[src/rtl/sp_scan_sequencer_pkg.sv]
// Shared definitions for the solar-panel sweep controller:
// FSM state encoding (doubles as the stat code), axis select and ADC widths.
package sp_pkg;

  localparam int unsigned ADC_W = 12;
  // Four-sample accumulator width used when averaging is enabled.
  localparam int unsigned ACC_W = ADC_W + 2;

  typedef enum logic [2:0] {
    ST_IDLE    = 3'd0,
    ST_SETTLE  = 3'd1,
    ST_SAMPLE  = 3'd2,
    ST_COMPARE = 3'd3,
    ST_PARK    = 3'd4,
    ST_DONE    = 3'd5
  } state_e;

  typedef enum logic {
    AXIS_H = 1'b0,
    AXIS_V = 1'b1
  } axis_e;

endpackage

[src/rtl/sp_scan_sequencer_if.sv]
// ADC sample handshake: the sequencer (master) raises adc_req and holds it
// until the converter (slave) returns a one-cycle adc_valid with adc_data.
interface sp_scan_sequencer_if;
  import sp_pkg::*;

  logic             adc_req;
  logic             adc_valid;
  logic [ADC_W-1:0] adc_data;

  modport master (
    output adc_req,
    input  adc_valid,
    input  adc_data
  );

  modport slave (
    input  adc_req,
    output adc_valid,
    output adc_data
  );

endinterface

[src/rtl/sp_scan_sequencer_settle_timer.sv]
// Servo settle timer: load on SETTLE entry, count down while running,
// expired_o high once SETTLE_CYC cycles of SETTLE have elapsed.
module sp_settle_timer #(
  parameter int unsigned SETTLE_CYC = 1000000,
  parameter int unsigned SETTLE_W   = 20
) (
  input  logic CLK,
  input  logic RST_N,
  input  logic load_i,
  input  logic run_i,
  output logic expired_o
);

  localparam logic [SETTLE_W-1:0] LOAD_VAL = SETTLE_W'(SETTLE_CYC - 1);

  logic [SETTLE_W-1:0] cnt_q, cnt_d;

  // Next count: reload on entry, otherwise count down to zero and hold.
  always_comb begin
    cnt_d = cnt_q;
    if (load_i) begin
      cnt_d = LOAD_VAL;
    end else if (run_i && (cnt_q != '0)) begin
      cnt_d = cnt_q - 1'b1;
    end
  end

  // Counter register.
  always_ff @(posedge CLK or negedge RST_N) begin
    if (!RST_N) begin
      cnt_q <= '0;
    end else begin
      cnt_q <= cnt_d;
    end
  end

  assign expired_o = (cnt_q == '0);

endmodule

[src/rtl/sp_scan_sequencer.sv]
// Sweep controller: steps the H servo across its range, samples panel voltage
// per position, parks at the best one, then repeats on the V axis.
// Manual push-button stepping is accepted while idle or done.
// Optional feature macro: SP_SCAN_AVG_EN (average four ADC samples per position).
module sp_scan_sequencer
  import sp_pkg::*;
#(
  parameter int unsigned POS_W      = 8,
  parameter int unsigned POS_MAX    = 180,
  parameter int unsigned POS_STEP   = 5,
  parameter int unsigned SETTLE_CYC = 1000000,
  parameter int unsigned SETTLE_W   = 20
) (
  input  logic                CLK,
  input  logic                RST_N,
  input  logic                start,
  input  logic                abort,
  input  logic                btn_l,
  input  logic                btn_r,
  input  logic                btn_u,
  input  logic                btn_d,
  sp_scan_sequencer_if.master adc,
  output logic [POS_W-1:0]    pos_h,
  output logic [POS_W-1:0]    pos_v,
  output logic [ADC_W-1:0]    max_v,
  output logic                busy,
  output logic                done,
  output logic [2:0]          stat
);

  localparam logic [POS_W:0]   STEP_X    = (POS_W+1)'(POS_STEP);
  localparam logic [POS_W:0]   MAX_X     = (POS_W+1)'(POS_MAX);
  localparam logic [POS_W-1:0] POS_RESET = POS_W'(POS_MAX / 2);

  state_e           state_q, state_d;
  axis_e            axis_q, axis_d;
  logic [POS_W-1:0] pos_h_q, pos_h_d;
  logic [POS_W-1:0] pos_v_q, pos_v_d;
  logic [ADC_W-1:0] max_v_q, max_v_d;
  logic [POS_W-1:0] best_q, best_d;
  logic [ADC_W-1:0] sample_q, sample_d;
  logic             adc_req_q, adc_req_d;
  logic             busy_q, busy_d;
  logic             done_q, done_d;

  logic [POS_W-1:0] cur_pos;
  logic [POS_W:0]   nxt_pos;
  logic             sweeping;
  logic             settle_load;
  logic             settle_expired;

`ifdef SP_SCAN_AVG_EN
  logic [ACC_W-1:0] acc_q, acc_d;
  logic [1:0]       avg_cnt_q, avg_cnt_d;
  logic [ACC_W-1:0] acc_sum;
`endif

  // Saturating manual step; opposing buttons cancel.
  function automatic logic [POS_W-1:0] step_pos(input logic [POS_W-1:0] p,
                                                 input logic up,
                                                 input logic dn);
    logic [POS_W:0] s;
    s = {1'b0, p} + STEP_X;
    if (up && !dn) begin
      return (s > MAX_X) ? MAX_X[POS_W-1:0] : s[POS_W-1:0];
    end
    if (dn && !up) begin
      return ({1'b0, p} < STEP_X) ? '0 : p - STEP_X[POS_W-1:0];
    end
    return p;
  endfunction

  sp_settle_timer #(
    .SETTLE_CYC (SETTLE_CYC),
    .SETTLE_W   (SETTLE_W)
  ) u_settle (
    .CLK       (CLK),
    .RST_N     (RST_N),
    .load_i    (settle_load),
    .run_i     (state_q == ST_SETTLE),
    .expired_o (settle_expired)
  );

  // Next-state and datapath updates for the sweep FSM.
  always_comb begin
    state_d   = state_q;
    axis_d    = axis_q;
    pos_h_d   = pos_h_q;
    pos_v_d   = pos_v_q;
    max_v_d   = max_v_q;
    best_d    = best_q;
    sample_d  = sample_q;
    adc_req_d = adc_req_q;
    busy_d    = busy_q;
    done_d    = done_q;
`ifdef SP_SCAN_AVG_EN
    acc_d     = acc_q;
    avg_cnt_d = avg_cnt_q;
    acc_sum   = acc_q + ACC_W'(adc.adc_data);
`endif
    cur_pos  = (axis_q == AXIS_V) ? pos_v_q : pos_h_q;
    nxt_pos  = {1'b0, cur_pos} + STEP_X;
    sweeping = (state_q != ST_IDLE) && (state_q != ST_DONE);

    if (abort && sweeping) begin
      state_d   = ST_IDLE;
      adc_req_d = 1'b0;
      busy_d    = 1'b0;
      done_d    = 1'b0;
`ifdef SP_SCAN_AVG_EN
      acc_d     = '0;
      avg_cnt_d = '0;
`endif
    end else begin
      unique case (state_q)
        ST_IDLE, ST_DONE: begin
          if (start) begin
            state_d = ST_SETTLE;
            axis_d  = AXIS_H;
            pos_h_d = '0;
            max_v_d = '0;
            best_d  = '0;
            busy_d  = 1'b1;
            done_d  = 1'b0;
`ifdef SP_SCAN_AVG_EN
            acc_d     = '0;
            avg_cnt_d = '0;
`endif
          end else begin
            pos_h_d = step_pos(pos_h_q, btn_r, btn_l);
            pos_v_d = step_pos(pos_v_q, btn_u, btn_d);
          end
        end
        ST_SETTLE: begin
          if (settle_expired) begin
            state_d   = ST_SAMPLE;
            adc_req_d = 1'b1;
          end
        end
        ST_SAMPLE: begin
`ifdef SP_SCAN_AVG_EN
          // Request is dropped for one cycle after each strobe, then re-raised
          // until the fourth sample closes the average.
          if (adc.adc_valid && adc_req_q) begin
            adc_req_d = 1'b0;
            if (avg_cnt_q == 2'd3) begin
              sample_d  = acc_sum[ADC_W+1:2];
              acc_d     = '0;
              avg_cnt_d = '0;
              state_d   = ST_COMPARE;
            end else begin
              acc_d     = acc_sum;
              avg_cnt_d = avg_cnt_q + 2'd1;
            end
          end else if (!adc_req_q) begin
            adc_req_d = 1'b1;
          end
`else
          if (adc.adc_valid && adc_req_q) begin
            sample_d  = adc.adc_data;
            adc_req_d = 1'b0;
            state_d   = ST_COMPARE;
          end
`endif
        end
        ST_COMPARE: begin
          if (sample_q > max_v_q) begin
            max_v_d = sample_q;
            best_d  = cur_pos;
          end
          if (nxt_pos <= MAX_X) begin
            if (axis_q == AXIS_V) begin
              pos_v_d = nxt_pos[POS_W-1:0];
            end else begin
              pos_h_d = nxt_pos[POS_W-1:0];
            end
            state_d = ST_SETTLE;
          end else begin
            state_d = ST_PARK;
          end
        end
        ST_PARK: begin
          if (axis_q == AXIS_H) begin
            pos_h_d = best_q;
            axis_d  = AXIS_V;
            pos_v_d = '0;
            max_v_d = '0;
            best_d  = '0;
            state_d = ST_SETTLE;
          end else begin
            pos_v_d = best_q;
            busy_d  = 1'b0;
            done_d  = 1'b1;
            state_d = ST_DONE;
          end
        end
        default: begin
          state_d = ST_IDLE;
        end
      endcase
    end

    settle_load = (state_d == ST_SETTLE) && (state_q != ST_SETTLE);
  end

  // State and datapath registers.
  always_ff @(posedge CLK or negedge RST_N) begin
    if (!RST_N) begin
      state_q   <= ST_IDLE;
      axis_q    <= AXIS_H;
      pos_h_q   <= POS_RESET;
      pos_v_q   <= POS_RESET;
      max_v_q   <= '0;
      best_q    <= '0;
      sample_q  <= '0;
      adc_req_q <= 1'b0;
      busy_q    <= 1'b0;
      done_q    <= 1'b0;
    end else begin
      state_q   <= state_d;
      axis_q    <= axis_d;
      pos_h_q   <= pos_h_d;
      pos_v_q   <= pos_v_d;
      max_v_q   <= max_v_d;
      best_q    <= best_d;
      sample_q  <= sample_d;
      adc_req_q <= adc_req_d;
      busy_q    <= busy_d;
      done_q    <= done_d;
    end
  end

`ifdef SP_SCAN_AVG_EN
  // Averaging accumulator registers.
  always_ff @(posedge CLK or negedge RST_N) begin
    if (!RST_N) begin
      acc_q     <= '0;
      avg_cnt_q <= '0;
    end else begin
      acc_q     <= acc_d;
      avg_cnt_q <= avg_cnt_d;
    end
  end
`endif

  assign adc.adc_req = adc_req_q;
  assign pos_h       = pos_h_q;
  assign pos_v       = pos_v_q;
  assign max_v       = max_v_q;
  assign busy        = busy_q;
  assign done        = done_q;
  assign stat        = state_q;

endmodule
[src/flat_wrapper.sv]
// flat-port wrapper written by rule: the top's interface ports become plain ports
module sp_scan_sequencer_flat import sp_pkg::*;
#(
  parameter int unsigned POS_W      = 8,
  parameter int unsigned POS_MAX    = 180,
  parameter int unsigned POS_STEP   = 5,
  parameter int unsigned SETTLE_CYC = 1000000,
  parameter int unsigned SETTLE_W   = 20
)
  (CLK, RST_N, start, abort, btn_l, btn_r, btn_u, btn_d, pos_h, pos_v, max_v, busy, done, stat, adc_adc_req, adc_adc_valid, adc_adc_data);
  sp_scan_sequencer_if adc_i ();
  input  logic CLK;
  input  logic RST_N;
  input  logic start;
  input  logic abort;
  input  logic btn_l;
  input  logic btn_r;
  input  logic btn_u;
  input  logic btn_d;
  output logic [POS_W-1:0] pos_h;
  output logic [POS_W-1:0] pos_v;
  output logic [ADC_W-1:0] max_v;
  output logic busy;
  output logic done;
  output logic [2:0] stat;
  output wire logic [$bits(adc_i.adc_req)-1:0] adc_adc_req;
  input wire logic [$bits(adc_i.adc_valid)-1:0] adc_adc_valid;
  input wire logic [$bits(adc_i.adc_data)-1:0] adc_adc_data;
  assign adc_adc_req = adc_i.adc_req;
  assign adc_i.adc_valid = adc_adc_valid;
  assign adc_i.adc_data = adc_adc_data;
  sp_scan_sequencer #(.POS_W(POS_W), .POS_MAX(POS_MAX), .POS_STEP(POS_STEP), .SETTLE_CYC(SETTLE_CYC), .SETTLE_W(SETTLE_W)) u_core (.CLK(CLK), .RST_N(RST_N), .start(start), .abort(abort), .btn_l(btn_l), .btn_r(btn_r), .btn_u(btn_u), .btn_d(btn_d), .adc(adc_i), .pos_h(pos_h), .pos_v(pos_v), .max_v(max_v), .busy(busy), .done(done), .stat(stat));
endmodule
[config.mk]
export PLATFORM = ihp-sg13g2
export DESIGN_NAME = sp_scan_sequencer_flat
export DESIGN_NICKNAME = d
export VERILOG_FILES = /design/src/rtl/sp_scan_sequencer_pkg.sv /design/src/rtl/sp_scan_sequencer_if.sv /design/src/rtl/sp_scan_sequencer_settle_timer.sv /design/src/rtl/sp_scan_sequencer.sv /design/src/flat_wrapper.sv
export SDC_FILE = /design/constraint.sdc
export NUM_CORES = 1
export LEC_CHECK = 0
export ABC_AREA = 1
export BUFFER_PORTS_ARGS = -buffer_cell sg13g2_buf_1
export CORE_MARGIN = 22
export CORE_UTILIZATION = 39
export DETAILED_ROUTE_END_ITERATION = 12
export GPL_TIMING_DRIVEN = 0
export PLACE_DENSITY = 0.53
export SLEW_MARGIN = 20
export SYNTH_ARGS = -nofsm -noshare
export SYNTH_HDL_FRONTEND = slang
export SYNTH_SLANG_ARGS = --single-unit
[constraint.sdc]
create_clock -name CLK -period 1.9 [get_ports CLK]
set_input_delay 0.285 -clock CLK [delete_from_list [all_inputs] [get_ports CLK]]
set_output_delay 0.285 -clock CLK [all_outputs]
set_load 0.02 [all_outputs]
==> results of run 1 <==
[kinds of logic after synthesis]
| group | count (synthesis) | share of synthesized area, % |
|---|---|---|
| flops | 75 | 40.3 |
| buf+inv | 123 | 8.39 |
| xor+xnor | 15 | 2.39 |
| simple gates | 418 | 37.1 |
| compound gates | 111 | 11.4 |
| mux | 2 | 0.398 |
[final cells by class]
class                      instances  area share, %
buffer                            25           2.12
clock buffer                      17           6.95
clock inverter                     5          0.253
inverter                          97           4.92
multi-input combinational        546           43.8
sequential                        75           34.1
timing repair buffer             111           7.78
[state kept, by name (all words and copies together) (netlist names)]
name	flops
u_core.busy	1
u_core.stat	3
u_core.best_q	8
u_core.sample_q	12
u_core.u_settle.cnt_q	20
u_core.axis_q	1
u_core.pos_h	8
u_core.adc.adc_req	1
u_core.pos_v	8
u_core.max_v	12
u_core.done	1
[worst reg2reg max path: stages (launching register included)]
cell and delay (ns):
dfrbpq_2 0.21, buf_2 0.10, buf_2 0.11, o21ai_1 0.20, nor2_2 0.09, o21ai_1 0.13
nand2b_1 0.11, nand2_1 0.07, nand2b_1 0.15, buf_1 0.12, buf_2 0.14, nor3_2 0.15
a21oi_1 0.09
[per-stage QoR]
step	setup WS, ns	TNS [ns]	instances	total power, mW
final	0.107	0	876	6.83
after global routing	-0.0222	-0.0917	876	7.25
after CTS	0.0115	0	868	6.81
after detailed placement	-0.431	-4.75	832	4.93
after global placement	-0.587	-42.32	798	4.86
after floorplan	0.345	0	744	4.25
[power groups by stage]
stage / clock network [mW] / logic (mW) / registers, mW
after CTS: 1.84 / 2.32 / 2.64
after global placement: 0 / 2.19 / 2.67
final: 1.82 / 2.37 / 2.64
after detailed placement: 0 / 2.27 / 2.66
after floorplan: 0 / 1.56 / 2.69
after global routing: 1.91 / 2.67 / 2.67
[synth_stat cells, types with 3 or more instances]
cell and instances:
nand2_1 184, nor2_1 104, inv_1 97, dfrbpq_1 75, o21ai_1 56, a21oi_1 44
nand3_1 33, nor2b_1 22, nand4_1 21, nor3_1 20, buf_1 19, nand2b_1 14
xnor2_1 14, a22oi_1 7, nand2_2 6, buf_2 4, nor2_2 4, nand3b_1 3
[layout by cell type (no fill, tap or decap), drive strengths merged]
| master | instances |
|---|---|
| xor2 | 1 |
| nand2 | 190 |
| nand3b | 3 |
| nor2 | 108 |
| mux2 | 2 |
| a21o | 2 |
| xnor2 | 14 |
| nor2b | 22 |
| o21ai | 56 |
| nand4 | 21 |
| dfrbpq | 75 |
| nor4 | 3 |
| nor3 | 22 |
| buf | 153 |
| a21oi | 44 |
| a22oi | 7 |
| inv | 102 |
| a221oi | 2 |
| nand3 | 33 |
| nand2b | 16 |
[how the worst max path moves through the flow]
stage	startpoint	end	slack (ns)	cells after the start
finish	u_core.axis_q$_DFFE_PN0P_	u_core.pos_h[7]$_DFFE_PN0P_	0.11	12
global route	u_core.u_settle.cnt_q[1]$_DFFE_PN0P_	u_core.u_settle.cnt_q[0]$_DFFE_PN0P_	-0.02	15
CTS	u_core.axis_q$_DFFE_PN0P_	u_core.pos_h[7]$_DFFE_PN0P_	0.01	13
detailed placement	u_core.u_settle.cnt_q[0]$_DFFE_PN0P_	u_core.u_settle.cnt_q[2]$_DFFE_PN0P_	-0.43	15
global placement	RST_N	u_core.axis_q$_DFFE_PN0P_	-0.59	1
floorplan	u_core.u_settle.cnt_q[0]$_DFFE_PN0P_	u_core.u_settle.cnt_q[11]$_DFFE_PN0P_	0.35	13
[per-layer routing]
layer,up-vias,routed length (µm),GRT usage [%]
Metal5,-,0,0
Metal3,133,9280,11.6
Metal2,2400,10900,18.7
Metal4,0,692,0
Metal1,2703,-,-
[timing repair]
action	in CTS	in global routing
setup buffers	14	10
setup endpoints to repair	28	42
pin swaps	7	9
gates resized for setup	12	15
==> results by group, run 1 <==
Status
  – Status: finished with violations
  – Failing checks: fanout limit

Die
  – Area of the core: 23100 µm²
  – I/O pins: 55
  – Num rows: 40
  – Initial core utilization: 39.5%
  – DIE AREA: 38700 µm²
  – Die width: 197 µm
  – # Taps: 0
  – Die Y: 197 µm

Clocking
  – CTS H-tree depth: 4
  – CTS clk-pin slew, worst paths: 0.03 ns
  – Worst-skew pair later-pin latency: 0.30 ns
  – CTS buffer count: 17
  – Clock tree buffer depth: 2
  – TritonCTS clock tree: built
  – CTS root buf: buf_8
  – Hold buffer count at cts: 0
  – TritonCTS sink count: 75

Synthesis
  – Yosys warnings: 1
  – Yosys top cell by area: dfrbpq_1
  – Syn Inst Count: 744
  – Synthesized area per cell: 12.2 µm²
  – Yosys top cell area share: 40.3%
  – Synth Flop Type: dfrbpq_1
  – Seq/Total Area, Yosys: 40.3%
  – Unique masters post-synth: 28
  – Mapped Nets: 765
  – Synth area leaders: dfrbpq_1 40%, nand2_1 15%, nor2_1 8.3%, inv_1 5.8%, o21ai_1 5.6%
  – #FFs+latches synth: 75
  – Mapped Area: 9110 µm²

Routing
  – WL/cell: 23.9 µm
  – Vias after detailed routing: 5236
  – Post-route DRC: 0
  – Via-per-instance ratio: 5.98
  – Final wirelength: 20.9 mm
  – Number of routed nets with antenna violations: 0
  – DR pass1 iterations: 5
  – Initial DRC Count: 272

Timing
  – Max_slew headroom: 86.1%
  – Fmax: 558 MHz
  – # setup viols final: 0
  – Worst-Margin Slew: 0.348 ns
  – Max-slew violations: 0
  – Hold_ws: 0.162 ns
  – Tcrit/Tclk final: 94.4%
  – Max-fanout violation count: 1
  – Fin. Hold Viols: 0
  – Max Clock Skew: 0.00387 ns
  – Minimum clock period: 1.79 ns

Place
  – PortBufs: 54
  – Post-placement cell area: 9750 µm²
  – DP HPWL: 16.3 mm
  – Routability cong.: 0.517

Worst setup path
  – Top cell by count, worst path: buf_2
  – FF-to-FF Start: u_core.axis_q$_DFFE_PN0P_
  – Worst r2r dst: u_core.pos_h[7]$_DFFE_PN0P_
  – Crit-path max FO: 8
  – CP Launch Type: flop
  – R2R Setup Slk: 0.11 ns
  – Critical Path End Type: flop
  – Arr. time, crit path: 1.96 ns
  – WP buf/inv: 4
  – Top delay family on crit path: simple AND/OR/NAND/NOR gates
  – Slowest cell on the critical path: dfrbpq_2
  – FF-to-FF path depth: 12
  – CP peak stage delay: 0.21 ns
  – Critical Path RT: 2.07 ns
  – Cell Chain, Critical Path: buf_2 > buf_2 > o21ai_1 > nor2_2 > o21ai_1 > nand2b_1 > nand2_1 > nand2b_1 > buf_1 > buf_2 > nor3_2 > a21oi_1
  – Critical path class: reg -> reg

Hold path
  – WHS Path Cells: 3
  – Endpoint, Worst Hold: u_core.sample_q[9]$_DFFE_PN0P_
  – Hold Path Origin: adc_adc_data[9]
  – Worst Hold Class: in -> reg

Pwr
  – Logic pwr share: 34.7%
  – Psw: 2.24 mW
  – Switching Fraction: 32.8%
  – Clock Power Share: 26.6%
  – Peak supply drop: 5.21 mV
  – Leak: 814 nW
  – Sequential share of power: 38.7%
  – Int Pwr: 4.59 mW
  – Cell Pwr Density: 634 nW/µm²

Final layout
  – Register area: 3680 µm²
  – Final Instance Area: 10800 µm²
  – Filler cells: 1458
  – Finished Core Util: 46.7%
  – Diode count: 0
  – Share of layout cells above drive strength 1: 7.19%
  – Area growth from synthesis to final layout: 18.3%
  – Multi-input logic area: 4720 µm²
  – Fin nets: 894

Run
  – Max-cap violations: 0

Global routing
  – Largest net degree at the start of global routing: 17
  – Initial antenna violation count: 0
  – GRT Residual Overflow: 0
  – Tot GR Track Use: 7.38%
  – Number of global-route vias before repair: 5132
  – First-pass GRT wire length: 32.7 mm
(Power assumes the default switching activity.)
==> inputs of run 2 (changes only) <==
- CTS_BUF_LIST: unset -> sg13g2_buf_4
==> results by group, run 2 (same netlist as run 1, synthesis figures left out) <==
Worst setup path
  – Critical Path End Type: flop
  – Critical path origin: u_core.u_settle.cnt_q[1]$_DFFE_PN0P_
  – Crit-path max FO: 8
  – Critical path class: reg -> reg
  – FF-to-FF Start: u_core.u_settle.cnt_q[1]$_DFFE_PN0P_
  – Critical Path RT: 2.07 ns
  – Arr. time, crit path: 1.95 ns
  – CP Launch Type: flop

Pwr
  – Cell Pwr Density: 557 nW/µm²
  – Leak: 825 nW
  – Peak supply drop: 7.37 mV
  – Tot Pwr: 5.72 mW

Clocking
  – Worst-skew pair later-pin latency: 0.31 ns
  – Clock tree buffer depth: 2
  – Hold buffer count at cts: 0
  – TritonCTS clock tree: built
  – CTS buffer count: 17
  – TritonCTS sink count: 75
  – CTS clk-pin slew, worst paths: 0.04 ns
  – CTS root buf: buf_4
  – CTS H-tree depth: 4

Final layout
  – Most frequent cells in the layout: 183 x nand2_1, 118 x buf_1, 101 x inv_1
  – Max FFs per register: 20
  – Share of layout cells above drive strength 1: 7.43%
  – Most common cell after layout, fill and taps aside: nand2_1
  – Area growth from synthesis to final layout: 12.7%
  – Largest Register: u_core.u_settle.cnt_q
  – Diode count: 0
  – Fin nets: 893

Timing
  – Fmax: 559 MHz
  – Fin worst setup slack: 0.112 ns
  – Max_slew headroom: 86.2%
  – Minimum clock period: 1.79 ns
  – Final TNS setup: 0 ns
  – Fin. Hold Viols: 0
  – Worst-Margin Slew: 0.347 ns
  – Max-fanout violation count: 1
  – Hold_ws: 0.158 ns
  – Max-slew violations: 0
  – Tcrit/Tclk final: 94.1%
  – RSZ-0062 raised after global routing: true
  – Max Clock Skew: 0.0119 ns
  – # setup viols final: 0

Die
  – Die width: 197 µm
  – # Taps: 0
  – I/O pins: 55
  – Initial core utilization: 39.5%
  – Area of the core: 23100 µm²
  – Die Y: 197 µm
  – DIE AREA: 38700 µm²
  – Num rows: 40

Hold path
  – Worst Hold Class: in -> reg
  – Hold Path Origin: adc_adc_data[9]

Place
  – Dpl ws: -0.431 ns
  – PortBufs: 54
  – Routability cong.: 0.517
  – DP HPWL: 16.3 mm

Routing
  – Number of routed nets with antenna violations: 0
  – Metal4 Routed Length: 848 µm
  – DRT Metal2 WL: 10.8 mm
  – Via-per-instance ratio: 5.93
  – Post-route DRC: 0
  – Initial DRC Count: 323
  – Vias after detailed routing: 5191
  – Final wirelength: 20.8 mm
  – WL/cell: 23.8 µm
  – WL Metal3: 9.22 mm
  – DR pass1 iterations: 4

Global routing
  – Initial antenna violation count: 0
  – First-pass GRT wire length: 32.8 mm
  – Number of global-route vias before repair: 5148
  – Largest net degree at the start of global routing: 17
  – GRT Residual Overflow: 0
  – Tot GR Track Use: 7.41%

Status
  – Failing checks: fanout limit
  – Status: finished with violations

Run
  – Max-cap violations: 0
run 2: cell types whose count changed in the layout (fill, tap and decap cells not counted), moves of 2 or more:
cell,change
buf_16,-16
buf_4,+16
buf_1,-2
buf_2,+2
run 2: repair_timing:
item,CTS,global route
pin swaps,7,8
resized for setup,11,17
setup endpoints to repair,28,44
gates cloned,0,0
setup buffers,15,7
run 2: per-stage QoR:
stage          std cells  cell area (µm²)  utilization, %
6_report             875            10300            44.5
5_1_grt              875            10300            44.5
4_1_cts              869            10200            44.1
3_5_place_dp         832             9750            42.2
3_3_place_gp         798             9500            41.2
2_1_floorplan        744             9110               -
run 2: worst max-delay path, cell delays in order (launching register included):
cell      delay (ns)
dfrbpq_2        0.20
nor2_2          0.08
nand2_2         0.07
nor2_2          0.08
nand2_2         0.08
nor4_2          0.11
nand3_1         0.17
nor3_2          0.11
buf_1           0.11
nand2_2         0.07
nand2_2         0.05
buf_8           0.08
buf_4           0.11
nand2_2         0.07
buf_8           0.09
buf_4           0.09
o21ai_1         0.09
run 2: power breakdown:
group          switching, mW  internal, mW  total (mW)
logic                   1.53         0.826        2.36
registers              0.147          2.48        2.63
clock network          0.390         0.334       0.725
total                   2.07          3.64        5.72
run 2: metal layers:
layer   up-vias  part of all wire (%)  GRT usage (%)
Metal5        -                 0.082              0
Metal4        3                   4.1         0.0230
Metal3      128                    44           11.6
Metal2     2364                    52           18.8
Metal1     2696                     -              -
run 2: layout make-up:
cell class	instances	area, µm²
Timing Repair Buffer	110	827
Inverter	97	530
Clock inverter	5	27.2
Clock buffer	17	247
Sequential cell	75	3680
Fill cell	1512	12800
Buffer	25	229
Multi-Input combinational cell	546	4730
run 2: path summary, 6_finish.rpt:
kind | end | cells after the start | slack, ns
max reg2reg | u_core.u_settle.cnt_q[2]$_DFFE_PN0P_ | 16 | 0.11
min reg2reg | u_core.best_q[2]$_DFFE_PN0P_ | 2 | 0.29
min | u_core.sample_q[9]$_DFFE_PN0P_ | 3 | 0.16
min in group asynchronous | u_core.u_settle.cnt_q[9]$_DFFE_PN0P_ | 2 | 0.43
max in group asynchronous | u_core.pos_h[5]$_DFFE_PN0P_ | 3 | 1.08
max | u_core.u_settle.cnt_q[2]$_DFFE_PN0P_ | 16 | 0.11
